$ cat src/rtl/dac_spi_tx.sv
// Serialises 9-bit sine samples into 16-bit {CMD, sample, 000} SPI frames for an external DAC.
// Frame cadence: accept, SETUP, 16 sclk periods, chip-select gap, then back to IDLE.
module dac_spi_tx #(
    parameter int unsigned CLK_DIV = 2,
    parameter int unsigned CS_GAP  = 2,
    parameter logic [3:0]  CMD     = 4'b0011
) (
    input  logic       clk,
    input  logic       rst,
    input  logic [8:0] sample_in,
    input  logic       sample_valid,
    output logic       sample_ready,
    output logic       dac_cs_n,
    output logic       dac_sclk,
    output logic       dac_mosi,
    output logic       busy,
    output logic [7:0] overrun_cnt
);

    typedef enum logic [1:0] {IDLE, SETUP, SHIFT, GAP} state_e;

    localparam logic [7:0] DIV_LOAD = 8'(CLK_DIV - 1);
    localparam logic [7:0] GAP_LOAD = 8'(CS_GAP - 1);

    state_e      state_q;
    logic [15:0] frame_q;
    logic [15:0] frame_d;
    logic [7:0]  div_q;
    logic [4:0]  half_q;
    logic [7:0]  overrun_q;
    logic [7:0]  overrun_d;
    logic        ready_q;
    logic        cs_n_q;
    logic        sclk_q;
    logic        mosi_q;
    logic        busy_q;

    always_comb begin
        frame_d   = {CMD, sample_in, 3'b000};
        overrun_d = overrun_q;
        if (sample_valid && !ready_q && overrun_q != 8'hFF) begin
            overrun_d = overrun_q + 8'd1;
        end
    end

    // NOTE: every register here updates with <= so all branches see pre-edge values.
    always_ff @(posedge clk or posedge rst) begin
        if (rst) begin
            state_q   <= IDLE;
            frame_q   <= '0;
            div_q     <= '0;
            half_q    <= '0;
            overrun_q <= '0;
            ready_q   <= 1'b0;
            cs_n_q    <= 1'b1;
            sclk_q    <= 1'b0;
            mosi_q    <= 1'b0;
            busy_q    <= 1'b0;
        end else begin
            overrun_q <= overrun_d;
            unique case (state_q)
                IDLE: begin
                    ready_q <= 1'b1;
                    if (sample_valid && ready_q) begin
                        frame_q <= frame_d;
                        mosi_q  <= frame_d[15];
                        cs_n_q  <= 1'b0;
                        ready_q <= 1'b0;
                        busy_q  <= 1'b1;
                        div_q   <= DIV_LOAD;
                        state_q <= SETUP;
                    end
                end
                SETUP: begin
                    if (div_q == 8'd0) begin
                        div_q   <= DIV_LOAD;
                        half_q  <= 5'd0;
                        state_q <= SHIFT;
                    end else begin
                        div_q <= div_q - 8'd1;
                    end
                end
                SHIFT: begin
                    if (div_q == 8'd0) begin
                        div_q  <= DIV_LOAD;
                        half_q <= half_q + 5'd1;
                        sclk_q <= ~sclk_q;
                        // Falling edge: advance data, or close the frame after the 32nd half-period.
                        if (sclk_q) begin
                            if (half_q == 5'd31) begin
                                cs_n_q  <= 1'b1;
                                mosi_q  <= 1'b0;
                                div_q   <= GAP_LOAD;
                                state_q <= GAP;
                            end else begin
                                mosi_q  <= frame_q[14];
                                frame_q <= {frame_q[14:0], 1'b0};
                            end
                        end
                    end else begin
                        div_q <= div_q - 8'd1;
                    end
                end
                GAP: begin
                    if (div_q == 8'd0) begin
                        busy_q  <= 1'b0;
                        ready_q <= 1'b1;
                        state_q <= IDLE;
                    end else begin
                        div_q <= div_q - 8'd1;
                    end
                end
                default: state_q <= IDLE;
            endcase
        end
    end

    assign sample_ready = ready_q;
    assign dac_cs_n     = cs_n_q;
    assign dac_sclk     = sclk_q;
    assign dac_mosi     = mosi_q;
    assign busy         = busy_q;
    assign overrun_cnt  = overrun_q;

endmodule

$ cat config.mk
export PLATFORM = asap7
export DESIGN_NAME = dac_spi_tx
export DESIGN_NICKNAME = d
export VERILOG_FILES = /design/src/rtl/dac_spi_tx.sv
export SDC_FILE = /design/constraint.sdc
export NUM_CORES = 1
export LEC_CHECK = 0
export BUFFER_PORTS_ARGS = -buffer_cell BUFx2_ASAP7_75t_R
export CAP_MARGIN = 0
export CORE_MARGIN = 1
export CORE_UTILIZATION = 30
export CORNER = BC
export DETAILED_ROUTE_END_ITERATION = 8
export PLACE_DENSITY_LB_ADDON = 0.08
export SETUP_SLACK_MARGIN = 30.0
export SLEW_MARGIN = 15
export SYNTH_ARGS = -nofsm -noshare
export SYNTH_HDL_FRONTEND = slang
export SYNTH_SLANG_ARGS = --single-unit
$ cat constraint.sdc
# times in ps, capacitances in fF
create_clock -name clk -period 260 [get_ports clk]
set_input_delay 13 -clock clk [delete_from_list [all_inputs] [get_ports clk]]
set_output_delay 13 -clock clk [all_outputs]
set_load 0.5 [all_outputs]
$ cat asap7_excerpts/config.mk
# From asap7/config.mk (excerpt)
# A value set with ?= is a default, which the design's own settings replace.
export DONT_USE_CELLS          = *x1p*_ASAP7* *xp*_ASAP7*
export DONT_USE_CELLS          += SDF* ICG*
export PLACE_DENSITY ?= 0.60
export MIN_ROUTING_LAYER       ?= M2
export MIN_CLK_ROUTING_LAYER   ?= M4
export MAX_ROUTING_LAYER       ?= M7
$ cat asap7_excerpts/tech.lef
# From asap7/lef/asap7_tech_1x_201209.lef (excerpt)
LAYER M1
  TYPE ROUTING ;
  DIRECTION VERTICAL ;
  PITCH 0.036 ;
  WIDTH 0.018 ;
END M1
LAYER M2
  TYPE ROUTING ;
  DIRECTION HORIZONTAL ;
  WIDTH 0.018 ;
  PITCH 0.045 0.036 ;
END M2
LAYER M3
  TYPE ROUTING ;
  DIRECTION VERTICAL ;
  PITCH 0.036 ;
  WIDTH 0.018 ;
END M3
LAYER M4
  TYPE ROUTING ;
  DIRECTION HORIZONTAL ;
  PITCH 0.048 ;
  WIDTH 0.024 ;
END M4
LAYER M5
  TYPE ROUTING ;
  DIRECTION VERTICAL ;
  PITCH 0.048 ;
  WIDTH 0.024 ;
END M5
LAYER M6
  TYPE ROUTING ;
  DIRECTION HORIZONTAL ;
  PITCH 0.064 ;
  WIDTH 0.032 ;
END M6
LAYER M7
  TYPE ROUTING ;
  DIRECTION VERTICAL ;
  PITCH 0.064 ;
  WIDTH 0.032 ;
  TYPE ROUTING ;
  DIRECTION VERTICAL ;
END M7
# From asap7/lef/asap7sc7p5t_28_R_1x_220121a.lef (excerpt)
SITE asap7sc7p5t
  CLASS CORE ;
  SIZE 0.054 BY 0.270 ;
END asap7sc7p5t
$ cat asap7_excerpts/setRC.tcl
# From asap7/setRC.tcl (excerpt)
# Resistance in kohm and capacitance in fF, per um of wire. Final timing uses extracted values instead.
set_layer_rc -layer M2 -resistance 4.62311E-02 -capacitance 1.84542E-01
set_layer_rc -layer M3 -resistance 3.63251E-02 -capacitance 1.53955E-01
set_layer_rc -layer M4 -resistance 2.03083E-02 -capacitance 1.89434E-01
set_layer_rc -layer M5 -resistance 1.93005E-02 -capacitance 1.71593E-01
set_layer_rc -layer M6 -resistance 1.18619E-02 -capacitance 1.76146E-01
set_layer_rc -layer M7 -resistance 1.25311E-02 -capacitance 1.47030E-01
set_wire_rc -signal -resistance 3.23151E-02 -capacitance 1.73323E-01
set_wire_rc -clock -resistance 5.13971E-02 -capacitance 1.44549E-01
$ cat asap7_excerpts/cells.lib
/* An excerpt, not the whole library; the values are those that the flow read. It holds, for a
   selection of cell families, the type with the most instances after synthesis of the first run.
   Some cells of the worst setup path after synthesis of the first run are included. Some of that
   path's arcs have their delay table, in full. Units and nominal conditions, the same in each file,
   are given once. Everything else is left out. */
/* asap7/lib/NLDM/asap7sc7p5t_AO_RVT_FF_nldm_211120.lib.gz */
library (asap7sc7p5t_AO_RVT_FF_nldm_211120) {
  delay_model : table_lookup;
  capacitive_load_unit (1,ff);
  leakage_power_unit : "1pW";
  time_unit : "1ps";
  voltage_unit : "1V";
  nom_temperature : 0;
  nom_voltage : 0.77;
  operating_conditions (PVT_0P77V_0C) {
    process : 1;
    temperature : 0;
    voltage : 0.77;
  }
  cell (AOI21x1_ASAP7_75t_R) {
    area : 0.11664;
    leakage_power () {
      value : 80.7926;
    }
    pin (Y) {
      direction : output;
      function : "(!A1 * !B) + (!A2 * !B)";
    }
    pin (A1) {
      direction : input;
      capacitance : 1.23979;
      rise_capacitance : 1.22328;
      fall_capacitance : 1.23979;
    }
    pin (A2) {
      direction : input;
      capacitance : 1.08977;
      rise_capacitance : 1.08884;
      fall_capacitance : 1.08977;
    }
    pin (B) {
      direction : input;
      capacitance : 1.24162;
      rise_capacitance : 1.24162;
      fall_capacitance : 1.23913;
    }
  }
}
/* asap7/lib/NLDM/asap7sc7p5t_INVBUF_RVT_FF_nldm_220122.lib.gz */
library (asap7sc7p5t_INVBUF_RVT_FF_nldm_211120) {
  lu_table_template (delay_template_7x7_x1) {
    variable_1 : input_net_transition;
    variable_2 : total_output_net_capacitance;
  }
  cell (BUFx6f_ASAP7_75t_R) {
    area : 0.1458;
    pin (Y) {
      direction : output;
      function : "A";
      timing () {
        related_pin : "A";
        timing_sense : positive_unate;
        timing_type : combinational;
        cell_rise (delay_template_7x7_x1) {
          index_1 ("5, 10, 20, 40, 80, 160, 320");
          index_2 ("2.88, 5.76, 11.52, 23.04, 46.08, 92.16, 184.32");
          values ( \
            "11.1796, 12.8783, 15.8158, 21.211, 31.6714, 52.4367, 93.878", \
            "12.7552, 14.4453, 17.3573, 22.7503, 33.1754, 54.0266, 95.4381", \
            "15.2904, 17.0001, 19.9247, 25.3504, 35.7968, 56.5456, 97.9057", \
            "18.7636, 20.5212, 23.5191, 28.9429, 39.4394, 60.216, 101.649", \
            "23.2679, 25.1298, 28.2278, 33.6601, 44.03, 64.9119, 106.453", \
            "28.7549, 30.8306, 34.1025, 39.6278, 50.11, 70.8639, 112.367", \
            "34.8474, 37.2272, 40.9109, 46.8083, 57.3144, 77.7961, 119.399" \
          );
        }
      }
    }
    pin (A) {
      direction : input;
      capacitance : 1.33316;
      rise_capacitance : 1.33316;
      fall_capacitance : 1.32962;
    }
  }
  cell (INVx1_ASAP7_75t_R) {
    area : 0.04374;
    leakage_power () {
      value : 32.6162;
    }
    pin (Y) {
      direction : output;
      function : "!A";
    }
    pin (A) {
      direction : input;
      capacitance : 0.683716;
      rise_capacitance : 0.683678;
      fall_capacitance : 0.683716;
    }
  }
}
/* asap7/lib/NLDM/asap7sc7p5t_SIMPLE_RVT_FF_nldm_211120.lib.gz */
library (asap7sc7p5t_SIMPLE_RVT_FF_nldm_250407) {
  cell (NAND2x1_ASAP7_75t_R) {
    area : 0.08748;
    cell_leakage_power : 73.0228;
    leakage_power () {
      value : 73.0228;
    }
    pin (Y) {
      direction : output;
      function : "(!A) + (!B)";
    }
    pin (A) {
      direction : input;
      capacitance : 1.07898;
      rise_capacitance : 1.07898;
      fall_capacitance : 1.04531;
    }
    pin (B) {
      direction : input;
      capacitance : 1.08055;
      rise_capacitance : 1.07894;
      fall_capacitance : 1.08055;
    }
  }
}
/* asap7/lib/NLDM/asap7sc7p5t_SEQ_RVT_FF_nldm_220123.lib */
library (asap7sc7p5t_SEQ_RVT_FF_nldm_220123) {
  lu_table_template (delay_template_7x7) {
    variable_1 : input_net_transition;
    variable_2 : total_output_net_capacitance;
  }
  cell (DFFASRHQNx1_ASAP7_75t_R) {
    area : 0.37908;
    leakage_power () {
      value : 190.671;
    }
    pin (QN) {
      direction : output;
      function : "IQN";
      timing () {
        related_pin : "CLK";
        timing_sense : non_unate;
        timing_type : rising_edge;
        cell_rise (delay_template_7x7) {
          index_1 ("5, 10, 20, 40, 80, 160, 320");
          index_2 ("0.72, 1.44, 2.88, 5.76, 11.52, 23.04, 46.08");
          values ( \
            "36.9439, 40.4758, 46.3054, 55.9834, 72.4464, 103.23, 163.707", \
            "38.459, 42.001, 47.8334, 57.5094, 74.0094, 104.727, 165.441", \
            "41.1668, 44.7092, 50.5411, 60.2201, 76.7139, 107.432, 168.159", \
            "45.1073, 48.6359, 54.4694, 64.1477, 80.6348, 111.372, 172.001", \
            "50.24, 53.786, 59.6159, 69.2883, 85.7843, 116.456, 177.253", \
            "56.9003, 60.432, 66.263, 75.9417, 92.3965, 123.158, 183.723", \
            "64.9872, 68.507, 74.3301, 83.9773, 100.474, 131.281, 191.669" \
          );
        }
      }
    }
    pin (CLK) {
      direction : input;
      capacitance : 0.503152;
      rise_capacitance : 0.503152;
      fall_capacitance : 0.502958;
    }
    pin (D) {
      direction : input;
      capacitance : 0.623429;
      rise_capacitance : 0.623429;
      fall_capacitance : 0.620511;
    }
    pin (RESETN) {
      direction : input;
      capacitance : 0.802909;
      rise_capacitance : 0.802909;
      fall_capacitance : 0.800303;
    }
    pin (SETN) {
      direction : input;
      capacitance : 1.16446;
      rise_capacitance : 1.16211;
      fall_capacitance : 1.16446;
    }
    ff (IQN,IQNN) {
      clear : "!SETN";
      clocked_on : "CLK";
      next_state : "!D";
      preset : "!RESETN";
    }
  }
}
; Word level (Yosys, flattened, before mapping)
; Cells that the tools add are included.
[totals]
elab_cells = 80
out_inout_bits = 13
ff_bits = 43
[op_classes]
reduce_logical = 19
bitwise = 1
mux = 34
n_addsub = 3
n_eq_ne = 13
[op_table]
columns = op, n
row1 = $mux 15, 4
row2 = $pmux 15 s2, 1
row3 = $mux 8, 3
row4 = $pmux 8 s3, 1
row5 = $ne 2x2->1 const B, 8
row6 = $mux 2, 6
row7 = $mux 1, 11
row8 = $mux 5, 2
row9 = $pmux 5 s2, 1
row10 = $reduce_and 5->1, 2
row11 = $add 8x1->8 const B, 1
row12 = $logic_not 8->1, 1
row13 = $ne 8x8->1 const B, 1
row14 = $pmux 1 s2, 4
row15 = $pmux 2 s4, 1
row16 = $sub 8x1->8 const B, 1
row17 = $reduce_and 2->1, 3
row18 = $reduce_and 3->1, 2
row19 = $reduce_and 6->1, 1
row20 = $reduce_bool 2->1, 3
row21 = $add 5x1->5 const B, 1
row22 = $eq 5x5->1 const B, 1
row23 = $eq 2x2->1 const B, 2
row24 = $reduce_and 4->1, 1
row25 = other kinds (6), 8

; Longest topological paths before layout
; Gate-level depths: netlist of the first run.
[logic_depth]
word_depth = 5
mapped_depth = 7
ltp_nobuf = 5

; Worst setup path after synthesis of the first run
; No wires, ideal clock.
[synth_timing]
path_type = register to register
start = reg div_q[3]
end = reg frame_q[3]
setup_time_ps = 14.6
period_less_slack_ps = 198.1
n_path_buf = 1
setup_slack_ps = 61.9
t_arrival_ps = 183.4
required_time_ps = 245.4
path_stages_with_launch = 7
cell_sequence = DFFASRHQNx1 -> AND5x2 -> AND4x2 -> OA211x2 -> BUFx6f -> AND3x1 -> AO21x2
[synth_via]
elab_chain_cells = 3
[synth_lines]
columns = element, line_no
row1 = from (decl), 28  ; logic [7:0] div_q;
row2 = from (signal assigned), 80  ; div_q <= div_q - 8'd1;
row3 = from (signal assigned), 101  ; div_q <= div_q - 8'd1;
row4 = from (signal assigned), 110  ; div_q <= div_q - 8'd1;
row5 = $logic_not 8->1, 84  ; if (div_q == 8'd0) begin
row6 = $ne 2x2->1 (no line), --
row7 = $reduce_and 5->1 (no line), --
row8 = to (signal assigned), 65  ; frame_q <= frame_d;
row9 = to (signal assigned), 97  ; frame_q <= {frame_q[14:0], 1'b0};
row10 = to (decl), 26  ; logic [15:0] frame_q;
; Every way passes these cells.
; A chain may end at the register's enable or synchronous reset.

; Final worst setup path of the first run
[layout_timing]
start = reg state_q[1]
end = reg frame_q[8]
[layout_via]
elab_chain_cells = 3
elab_cells_between_ends = 9
classes_between = 5 x eq/ne / 1 x mux / 3 x reduce/logical
[layout_lines]
columns = element, line_no
row1 = from (decl), 25  ; state_e state_q;
row2 = from (signal assigned), 49  ; state_q <= IDLE;
row3 = from (signal assigned), 71  ; state_q <= SETUP;
row4 = from (signal assigned), 78  ; state_q <= SHIFT;
row5 = $eq 2x2->1 or $logic_not 2->1 (tied branches), 61  ; unique case (state_q)
row6 = $ne 2x2->1 (no line) or $reduce_bool 2->1 (tied branches), --
row7 = $reduce_and 5->1 (no line), --
; Parallel ways exist; a longest one is shown, timed or not.

; Cells and area after synthesis of the first run, for the excerpt's cell types
[synth_cell_usage]
columns = cell_type, n, area_um2
row1 = DFFASRHQNx1, 40, 15.163
row2 = INVx1, 31, 1.356
row3 = AOI21x1, 17, 1.983
row4 = NAND2x1, 15, 1.312
row5 = BUFx6f, 1, 0.146
row6 = other types (25), 105, 10.789
row7 = all cells, 209, 30.749

; Cell delays on the worst setup path before layout of the first run
; No wires, ideal clock.
[synth_launch]
path_type = register to register
launch_clk_at_ps = 0.0
[synth_path_arcs]
columns = cell_type, arc, edges, input_transition_ps, fanout, load_cap_fF, arc_delay_ps
row1 = DFFASRHQNx1, CLK->QN, rise->rise, 0.0, 4, 3.40, 46.5
row2 = AND5x2, E->Y, rise->rise, 30.4, 9, 6.94, 40.7
row3 = AND4x2, C->Y, rise->rise, 28.4, 2, 1.67, 29.8
row4 = OA211x2, A2->Y, rise->rise, 13.1, 3, 2.21, 22.5
row5 = BUFx6f, A->Y, rise->rise, 12.7, 10, 5.19, 14.8
row6 = AND3x1, C->Y, rise->rise, 8.7, 1, 0.63, 17.3
row7 = AO21x2, B->Y, rise->rise, 8.7, 1, 0.62, 11.7
[synth_path_end]
t_arrival_ps = 183.4
required_time_ps = 245.4
setup_slack_ps = 61.9

==> impl_metrics.ini, run 1 <==
[run]
drv_cap = 0

[route]
avgRoutedWirePerCell_um = 1.535
routedLengthm2_um = 261
dr.pass1.iters = 3
drcViolationCount = 0
drt_iter0_drc = 39
viasPerCell = 5.886
wl_m4_um = 28
dr_wl_m3_um = 247
drt_wl_total_um = 554
vias = 2125
ant_nets = 0

[worst_setup_path]
reg2reg_from = state_q[1]
reg2reg_to = frame_q[8]
rrSetupSlack_ps = 51
end_kind = register
crit_path_start_kind = register
crit_arrival_ps = 237
r2r_cells = 5
required_ps = 288
crit_fanout = 12
critPathKind = register to register

[timing]
fin_skew_ps = 3.962
setup-tns-final_ps = 0
fin_hold_ws_ps = 3.578
drv_slew = 0
max_freq_mhz = 4781
maxSlewHeadroom_pct = 81.29
rsz0062_at_grt = no
tightestPinTransition_ps = 59.87
hold_viol_final = 0
fin_crit_sh_pct = 80.45
period_needed_ps = 209.2
setup_viol = 0

[hold_path]
min_from = sample_in[0]
hold_class = primary input to register
whs_path_depth = 4
holdPathEnd = frame_q[3]

[logic_synthesis]
avgSynthCellArea_um2 = 0.1471
synth_top_cell_by_area = DFFASRHQNx1
ys_seq_elements = 40
synthTopCellsByCount = 40 x DFFASRHQNx1, 31 x INVx1, 17 x AO21x1, 17 x AOI21x1, 15 x NAND2x1
netlist_top_cells_area = DFFASRHQNx1 49%, AOI21x1 6.4%, AO21x1 4.8%
ys_async_sr_fraction_pct = 100.0
ys.flop_type = DFFASRHQNx1
yosysWarnings = 1
yosysSeqAreaShare_pct = 49.31
synth_cell_types = 30
synth_area_um2 = 30.75
synth_most_common_cell = DFFASRHQNx1
synth.top_cell.area_share_pct = 49.31
netlist_instances = 209

[floorplan]
die_h_um = 12.12
io_pins = 25
rows = 37
die_x_um = 12.12
coreArea_um2 = 100.9
die_area_um2 = 147.0
start_util_pct = 30.48

[global_routing]
grt_first_pass_wirelength_um = 949
grt_pass1_vias = 1986
grt_max_degree = 41
grt.total_usage_pct = 4.903
gr-total-overflow = 0

[finish]
nNetsFinal = 298
antenna_cells = 0
areaGrowthSynthToFinish_pct = 22.67
fin_util_pct = 37.39
drive_above_1_share_pct = 31.36

[clock_tree]
clkSlewWorstSetupHoldPaths_ps = 29
tritoncts = done
cts_root_buffer = BUFx2
cts-buffers-inserted = 5
cts_sinks = 40
max-clock-path-buffers = 2
htree_levels = 2
clkLatencyLatePin_ps = 41
ctsResizeCount = 0
post-cts-setup-buffers = 0
cts-hold-fix-buffers = 12

[pwr]
p_per_area_nw_per_um2 = 33810
vdd_drop_max_mv = 6.260
leakage_uw = 0.01736

[place]
place_congestion = 0.4967
hpwl_um = 387.8
portBuffers = 24

[outcome]
status = complete, no violations
how the worst max path moves through the flow:
stage | end | slack [ps] | startpoint | cells past startpoint
after floorplan | frame_q[3] | 62 | div_q[3] | 6
after global placement | frame_q[8] | 54 | state_q[1] | 5
after detailed placement | frame_q[8] | 54 | state_q[1] | 5
after CTS | frame_q[11] | 49 | state_q[1] | 5
after global routing | frame_q[10] | 41 | state_q[1] | 5
final | frame_q[8] | 51 | state_q[1] | 5
cells by family (layout without fill, tap and decap cells):
| group | after synthesis | after routing | share of synthesized area [%] |
|---|---|---|---|
| DFF | 40 | 40 | 49.31 |
| other | 1 | 40 | 0.1422 |
| buffers and inverters | 38 | 77 | 6.638 |
| and+or+nand+nor | 57 | 57 | 17.78 |
| xor gates and xnor gates | 4 | 4 | 2.086 |
| AOI/OAI and AO/OA | 69 | 69 | 24.04 |
area by class of cell:
type                       instances  area, µm²
inverter                          31      1.356
sequential                        40      15.16
multi-input combinational        130      13.50
tap                               74      2.158
tie                               40      1.750
clock inverter                     1     0.1021
clock buffer                       7     0.8311
fill                             532      63.16
timing repair buffer              38      2.858
report_power, final:
group	total [µW]	internal, µW	switching [µW]	leakage (µW)
combinational	635	312	322	0.0120
clock	167	81.8	84.7	0.000756
sequential	474	371	103	0.00463
worst max-delay path, cell delays in order (launching register included):
cell and delay, ps:
DFFASRHQNx1 67, NAND2x2 17, AO21x2 27, OA211x2 41, OA211x2 33, AOI21x1 9
sequential cells by signal, indices dropped and copies added (netlist names):
register,count
frame_q,12
div_q,8
overrun_cnt,8
half_q,5
state_q,2
busy,1
dac_cs_n,1
dac_mosi,1
dac_sclk,1
sample_ready,1
placed cells by master, fill, tap and decap left out, types with 2 or more instances in the layout:
cell and instances:
BUFx2 41, DFFASRHQNx1 40, TIEHIx1 40, INVx1 31, AO21x1 17, AOI21x1 17, NAND2x1 15, OA21x2 13
AND3x1 11, OA211x2 10, AND2x2 7, OR3x1 6, OAI21x1 5, OR2x2 4, OR4x1 4, XNOR2x2 4
AO32x1 3, NOR2x1 3, AO21x2 2, AND4x1 2, BUFx12 2
per-layer routing:
metal | global-route usage, % | vias up | part of all wire [%]
M1 | - | 827 | -
M2 | 12.52 | 1204 | 47
M3 | 8.728 | 78 | 45
M4 | 1.397 | 16 | 5.1
M5 | 1.556 | 0 | 3.1
M6 | 0 | 0 | 0
M7 | 0 | - | 0
metrics by stage:
step / instances / worst slack [ps] / total power, µW / area (µm²)
2_1_floorplan: 248 / 61.94 / 1046 / 32.46
5_1_grt: 361 / 40.72 / 1333 / 37.72
6_report: 361 / 50.84 / 1275 / 37.72
3_5_place_dp: 341 / 54.03 / 1118 / 35.91
3_3_place_gp: 341 / 54.02 / 1117 / 35.91
4_1_cts: 361 / 49.28 / 1287 / 37.72
Power figures use the tool's default switching activity.
==> inputs of run 2 (changes only) <==
--- a/config.mk
+++ b/config.mk
@@ -5,6 +5,7 @@
 export SDC_FILE = /design/constraint.sdc
 export NUM_CORES = 1
 export LEC_CHECK = 0
+export ABC_AREA = 1
 export BUFFER_PORTS_ARGS = -buffer_cell BUFx2_ASAP7_75t_R
 export CAP_MARGIN = 0
 export CORE_MARGIN = 1
==> constraint.sdc (replaced) <==
# times in ps, capacitances in fF
create_clock -name clk -period 211 [get_ports clk]
set_input_delay 10.55 -clock clk [delete_from_list [all_inputs] [get_ports clk]]
set_output_delay 10.55 -clock clk [all_outputs]
set_load 0.5 [all_outputs]
==> run 2 against run 1 <==
  * Clock skew fell by 0.89 ps
  * Global-route usage increased by 0.073 points
  * Setup slack got worse by 18 ps
  * Design area grew 32%
  * First-iteration DRC count unchanged
  * Synthesized cell count up 30%
  * Sequential power decreased by 62%
  * Non-clock buffer count up 42
  * Critical endpoint is now frame_q[3]
  * Largest cell class is now multi-input gates
==> impl_metrics.ini, run 2 <==
[outcome]
status = complete, no violations

[worst_setup_path]
r2r_cells = 8
end_kind = register
critPathKind = register to register
rrSetupSlack_ps = 33
reg2reg_from = state_q[1]
reg2reg_to = frame_q[3]
crit_path_start_kind = register
required_ps = 240
crit_arrival_ps = 208
crit_fanout = 7

[finish]
nNetsFinal = 403
fin_util_pct = 40.10
regMostFlops = frame_q
multi_input_area_um2 = 20.44
antenna_cells = 0
areaGrowthSynthToFinish_pct = 30.64
finalInstanceArea_um2 = 49.86
register_area_um2 = 15.16
final_common_cell = INVx1
largest_register_ffs = 12
final_cell_mix = 43 x INVx1, 40 x DFFASRHQNx1, 40 x TIEHIx1
fill_cells = 631
final_cell_count_no_fill = 473
drive_above_1_share_pct = 35.29

[timing]
period_needed_ps = 178.2
fin_skew_ps = 3.074
setup_viol = 0
hold_viol_final = 0
rsz0062_at_grt = yes
drv_slew = 0
fin_crit_sh_pct = 84.47
tightestPinTransition_ps = 94.68
maxSlewHeadroom_pct = 70.41
max_freq_mhz = 5610
setup-tns-final_ps = 0

[floorplan]
io_pins = 25
die_x_um = 13.28
die_h_um = 13.28
coreArea_um2 = 124.3
rows = 41
die_area_um2 = 176.3
start_util_pct = 30.70

[route]
viasPerCell = 5.423
wl_m4_um = 34
drt_iter0_drc = 39
ant_nets = 0
vias = 2565
drt_wl_total_um = 683
avgRoutedWirePerCell_um = 1.444
drcViolationCount = 0
dr_wl_m3_um = 326
routedLengthm2_um = 299
dr.pass1.iters = 2

[logic_synthesis]
avgSynthCellArea_um2 = 0.1403
yosysSeqAreaShare_pct = 39.72
yosysWarnings = 1
netlist_top_cells_area = DFFASRHQNx1 40%, OAI21x1 8.6%, NAND2x1 7.6%
ys_seq_elements = 40
synth_top_cell_by_area = DFFASRHQNx1
synth_cell_types = 29
netlist_instances = 272
synth.top_cell.area_share_pct = 39.72
ys.flop_type = DFFASRHQNx1
synthTopCellsByCount = 43 x INVx1, 40 x DFFASRHQNx1, 33 x NAND2x1, 28 x OAI21x1, 24 x NOR2x1
synth_area_um2 = 38.17
synth_most_common_cell = INVx1
ys_async_sr_fraction_pct = 100.0

[hold_path]
min_from = sample_in[5]
hold_class = primary input to register
whs_path_depth = 4
holdPathEnd = frame_q[8]

[global_routing]
gr-total-overflow = 0
grt_first_pass_wirelength_um = 1114
grt_pass1_vias = 2418
grt_max_degree = 41
grt.total_usage_pct = 4.975

[clock_tree]
clkLatencyLatePin_ps = 43
htree_levels = 2
cts_sinks = 40
clkSlewWorstSetupHoldPaths_ps = 18
cts-buffers-inserted = 5
max-clock-path-buffers = 2
cts_root_buffer = BUFx4
tritoncts = done

[pwr]
switching_share_pct = 28.40
switchingPower_uw = 112.2
p_per_area_nw_per_um2 = 7925
leakage_uw = 0.03111
p_comb_share_pct = 5.6
power_frac_clock_pct = 48.6
vdd_drop_max_mv = 5.262
internal-power_uw = 282.9
p_seq_share_pct = 45.7

[run]
drv_cap = 0

[place]
placed_area_um2 = 43.94
dp_cells = 418
portBuffers = 24
hpwl_um = 461.9
place_congestion = 0.4983
-- run 2: final cells by class --
cell class | count | share of cell area, %
tie | 40 | 3.509
inverter | 49 | 4.561
multi-input combinational | 175 | 40.99
timing repair buffer | 80 | 14.09
clock buffer | 7 | 1.637
sequential | 40 | 30.41
tap | 82 | 4.795
-- run 2: repair_timing --
action / CTS / global route
resized for setup: 2 / 11
pin swaps: 4 / 9
endpoints found under the setup margin: 18 / 19
hold buffers: 10 / 0
gates cloned: 0 / 2
setup buffers: 19 / 17
endpoints found under the hold margin: 41 / 0
-- run 2: routing by layer --
metal	up-vias	GRT usage (%)	part of all wire, %
M6	0	0	0
M5	0	2.157	3.4
M1	1043	-	-
M7	-	0	0
M3	73	9.621	48
M4	23	1.566	5.0
M2	1426	11.14	44
-- run 2: logic make-up after synthesis --
kind of cell | synth area share, %
AND/OR/NAND/NOR | 28.65
AO/OA/AOI/OAI | 19.06
buffers and inverters | 8.251
flip-flops | 39.72
XOR/XNOR | 4.202
other | 0.1146
-- run 2: worst max path at each step --
stage	startpoint	end	slack (ps)	depth (start not counted)
after floorplan	state_q[0]	dac_cs_n	17	7
after global placement	state_q[0]	frame_q[4]	14	6
after detailed placement	state_q[0]	frame_q[3]	13	6
after CTS	state_q[0]	frame_q[8]	30	6
after global routing	div_q[0]	frame_q[9]	27	7
final	state_q[1]	frame_q[3]	33	8
-- run 2: metrics by stage --
| stage | total power, µW | setup slack (ps) | hold WS [ps] |
|---|---|---|---|
| after global routing | 412.1 | 27.34 | 1.068 |
| after CTS | 401.8 | 30.39 | 1.075 |
| after global placement | 204.7 | 14.22 | 39.18 |
| after floorplan | 197.9 | 16.54 | 24.95 |
| final | 395.2 | 32.76 | 2.855 |
| after detailed placement | 204.6 | 12.66 | 38.29 |
-- run 2: power by group through the flow --
stage | registers (µW) | clock network [µW] | logic, µW
floorplan | 186 | 0 | 11.5
global placement | 186 | 0 | 18.4
detailed placement | 186 | 0 | 18.3
CTS | 181 | 199 | 22.4
global route | 180 | 208 | 24.1
finish | 181 | 192 | 22.3
-- run 2: worst max-delay path: stages (launching register included) --
cell and delay, ps:
DFFASRHQNx1 49, BUFx3 20, NAND2x2 10, AOI21x1 15
BUFx6f 19, NOR2x2 9, BUFx6f 18, NAND3x2 10
NAND2x2 9
==> inputs of run 3 (changes only) <==
--- a/config.mk
+++ b/config.mk
@@ -5,7 +5,7 @@
 export SDC_FILE = /design/constraint.sdc
 export NUM_CORES = 1
 export LEC_CHECK = 0
-export ABC_AREA = 1
+export ABC_AREA = 0
 export BUFFER_PORTS_ARGS = -buffer_cell BUFx2_ASAP7_75t_R
 export CAP_MARGIN = 0
 export CORE_MARGIN = 1
==> constraint.sdc (replaced) <==
# times in ps, capacitances in fF
create_clock -name clk -period 155 [get_ports clk]
set_input_delay 7.75 -clock clk [delete_from_list [all_inputs] [get_ports clk]]
set_output_delay 7.75 -clock clk [all_outputs]
set_load 0.5 [all_outputs]
==> run 3 against run 2 <==
  * The flow now finishes with violations (setup timing)
  * Setup slack worse by 66 ps
  * Sequential share of layout area is 3.9 points higher
  * Combinational power grew to 72 times the previous value
  * Final cell count is 11% lower
  * Sequential cell count stayed put
  * Total power grew to 6.5 times the previous value
  * Sequential power grew to 4.2 times the previous value
  * Maximum frequency is 5.2% lower
  * Utilization is 3.7 points higher
  * Global-route usage is 0.70 points higher
  * Count of clock-buffer cells in the layout stayed put
==> impl_metrics.ini, run 3 (synthesis results as in run 1) <==
[worst_setup_path]
critPathBufInv = 0
end_kind = register
crit_arrival_ps = 215
slowest_delay_ps = 50
path_cells = OR5x1 > AND4x2 > OA211x2 > OA211x2 > AOI21x1
crit_fanout = 6
critPathKind = register to register
critPathSlowestCell = DFFASRHQNx1
crit_path_start_kind = register
critPathMostFrequentCell = OA211x2
required_ps = 182
critical_path.top_delay_family = compound AO/OA/AOI/OAI gates

[global_routing]
grt_max_degree = 19
grt_util_m2_pct = 13.53
grt_util_m4_pct = 1.827
grt_pass1_vias = 2282
grt_util_m3_pct = 10.72
grt.busiest_layer = M2
grt_first_pass_wirelength_um = 1086
gr-total-overflow = 0
grt.total_usage_pct = 5.676

[route]
routedLengthm2_um = 284
avgRoutedWirePerCell_um = 1.515
dr_wl_m3_um = 303
wl_m4_um = 33
drt_wl_total_um = 641
drt_iter0_drc = 14
ant_nets = 0
viasPerCell = 5.695
dr.pass1.iters = 2
drcViolationCount = 0
vias = 2409

[timing]
rsz0062_at_grt = yes
maxSlewHeadroom_pct = 72.58
tightestPinTransition_ps = 87.76
hold_viol_final = 0
period_needed_ps = 188.1
setup-tns-final_ps = -724.3
fin_crit_sh_pct = 121.3
drv_slew = 0
setup_ws_ps = -33.05
fin_skew_ps = 4.201
setup_viol = 37
max_freq_mhz = 5318

[clock_tree]
max-clock-path-buffers = 2
cts-buffers-inserted = 5
clkLatencyLatePin_ps = 41
htree_levels = 2
tritoncts = done
clkSlewWorstSetupHoldPaths_ps = 28
cts_sinks = 40
cts_root_buffer = BUFx2

[finish]
nNetsFinal = 360
areaGrowthSynthToFinish_pct = 43.72
finalInstanceArea_um2 = 44.19
largest_register_ffs = 12
final_cell_mix = 66 x BUFx3, 40 x DFFASRHQNx1, 40 x TIEHIx1
fill_cells = 557
final_common_cell = BUFx3
regMostFlops = frame_q
fin_util_pct = 43.81
antenna_cells = 0
drive_above_1_share_pct = 46.70

[floorplan]
die_h_um = 12.12
die_area_um2 = 147.0
die_x_um = 12.12
rows = 37
start_util_pct = 30.48
coreArea_um2 = 100.9
io_pins = 25

[hold_path]
hold_class = primary input to async pin

[outcome]
status = finished, violations left
violations = setup timing

[pwr]
p_per_area_nw_per_um2 = 58330
vdd_drop_max_mv = 12.98
leakage_uw = 0.02445

[place]
place_congestion = 0.5139
placed_area_um2 = 39.16
post-place-ws_ps = -45.09
portBuffers = 24
hpwl_um = 448.4

[run]
drv_cap = 0
-- run 3: area by class of cell --
class	instances	area, µm²	share of cell area (%)
clock buffers	7	0.6124	1.386
clock inverters	1	0.08748	0.1980
inverters	31	1.487	3.365
multi-input cells	132	14.32	32.40
flip-flops and latches	40	15.16	34.31
well taps	74	2.158	4.883
tie cells	40	1.750	3.959
repair buffers	98	8.617	19.50
-- run 3: repair_timing --
item | in CTS | in global routing
setup buffers | 17 | 6
gates cloned | 2 | 0
pin swaps | 17 | 6
hold buffers | 12 | 0
endpoints found under the hold margin | 19 | 0
gates resized for setup | 31 | 3
setup endpoints to repair | 50 | 53
-- run 3: layer usage --
metal | share of wire [%] | vias to the layer above
M1 | - | 954
M4 | 5.1 | 17
M2 | 44 | 1358
M6 | 0 | 0
M7 | 0 | -
M5 | 3.0 | 0
M3 | 47 | 80
-- run 3: power breakdown --
part / total [µW] / switching (µW) / internal (µW)
combinational: 1610 / 707 / 899
sequential: 752 / 129 / 622
clock: 219 / 134 / 85.2
-- run 3: worst reg2reg max path, stage delays in order, from the launching register on --
cell	delay (ps)
DFFASRHQNx1	50
OR5x1	36
AND4x2	19
OA211x2	29
OA211x2	31
AOI21x1	9
-- run 3: worst paths after layout --
kind | startpoint | to | slack, ps | depth (start not counted)
setup / recovery | half_q[2] | frame_q[7] | -33 | 5
hold / removal | rst | frame_q[5] | 2 | 4
setup reg to reg | half_q[2] | frame_q[7] | -33 | 5
hold reg to reg | frame_q[4] | frame_q[4] | 40 | 1
max in group asynchronous | rst | div_q[5] | 91 | 5
min in group clk | sample_in[2] | frame_q[5] | 5 | 5
-- run 3: stage by stage --
| step | hold slack [ps] | power, µW | std cells |
|---|---|---|---|
| 4_1_cts | 2.876 | 2549 | 417 |
| 5_1_grt | 1.139 | 2689 | 423 |
| 3_3_place_gp | 27.05 | 2086 | 378 |
| 3_5_place_dp | 28.38 | 2086 | 378 |
| 2_1_floorplan | 20.88 | 1754 | 248 |
| 6_report | 2.257 | 2578 | 423 |
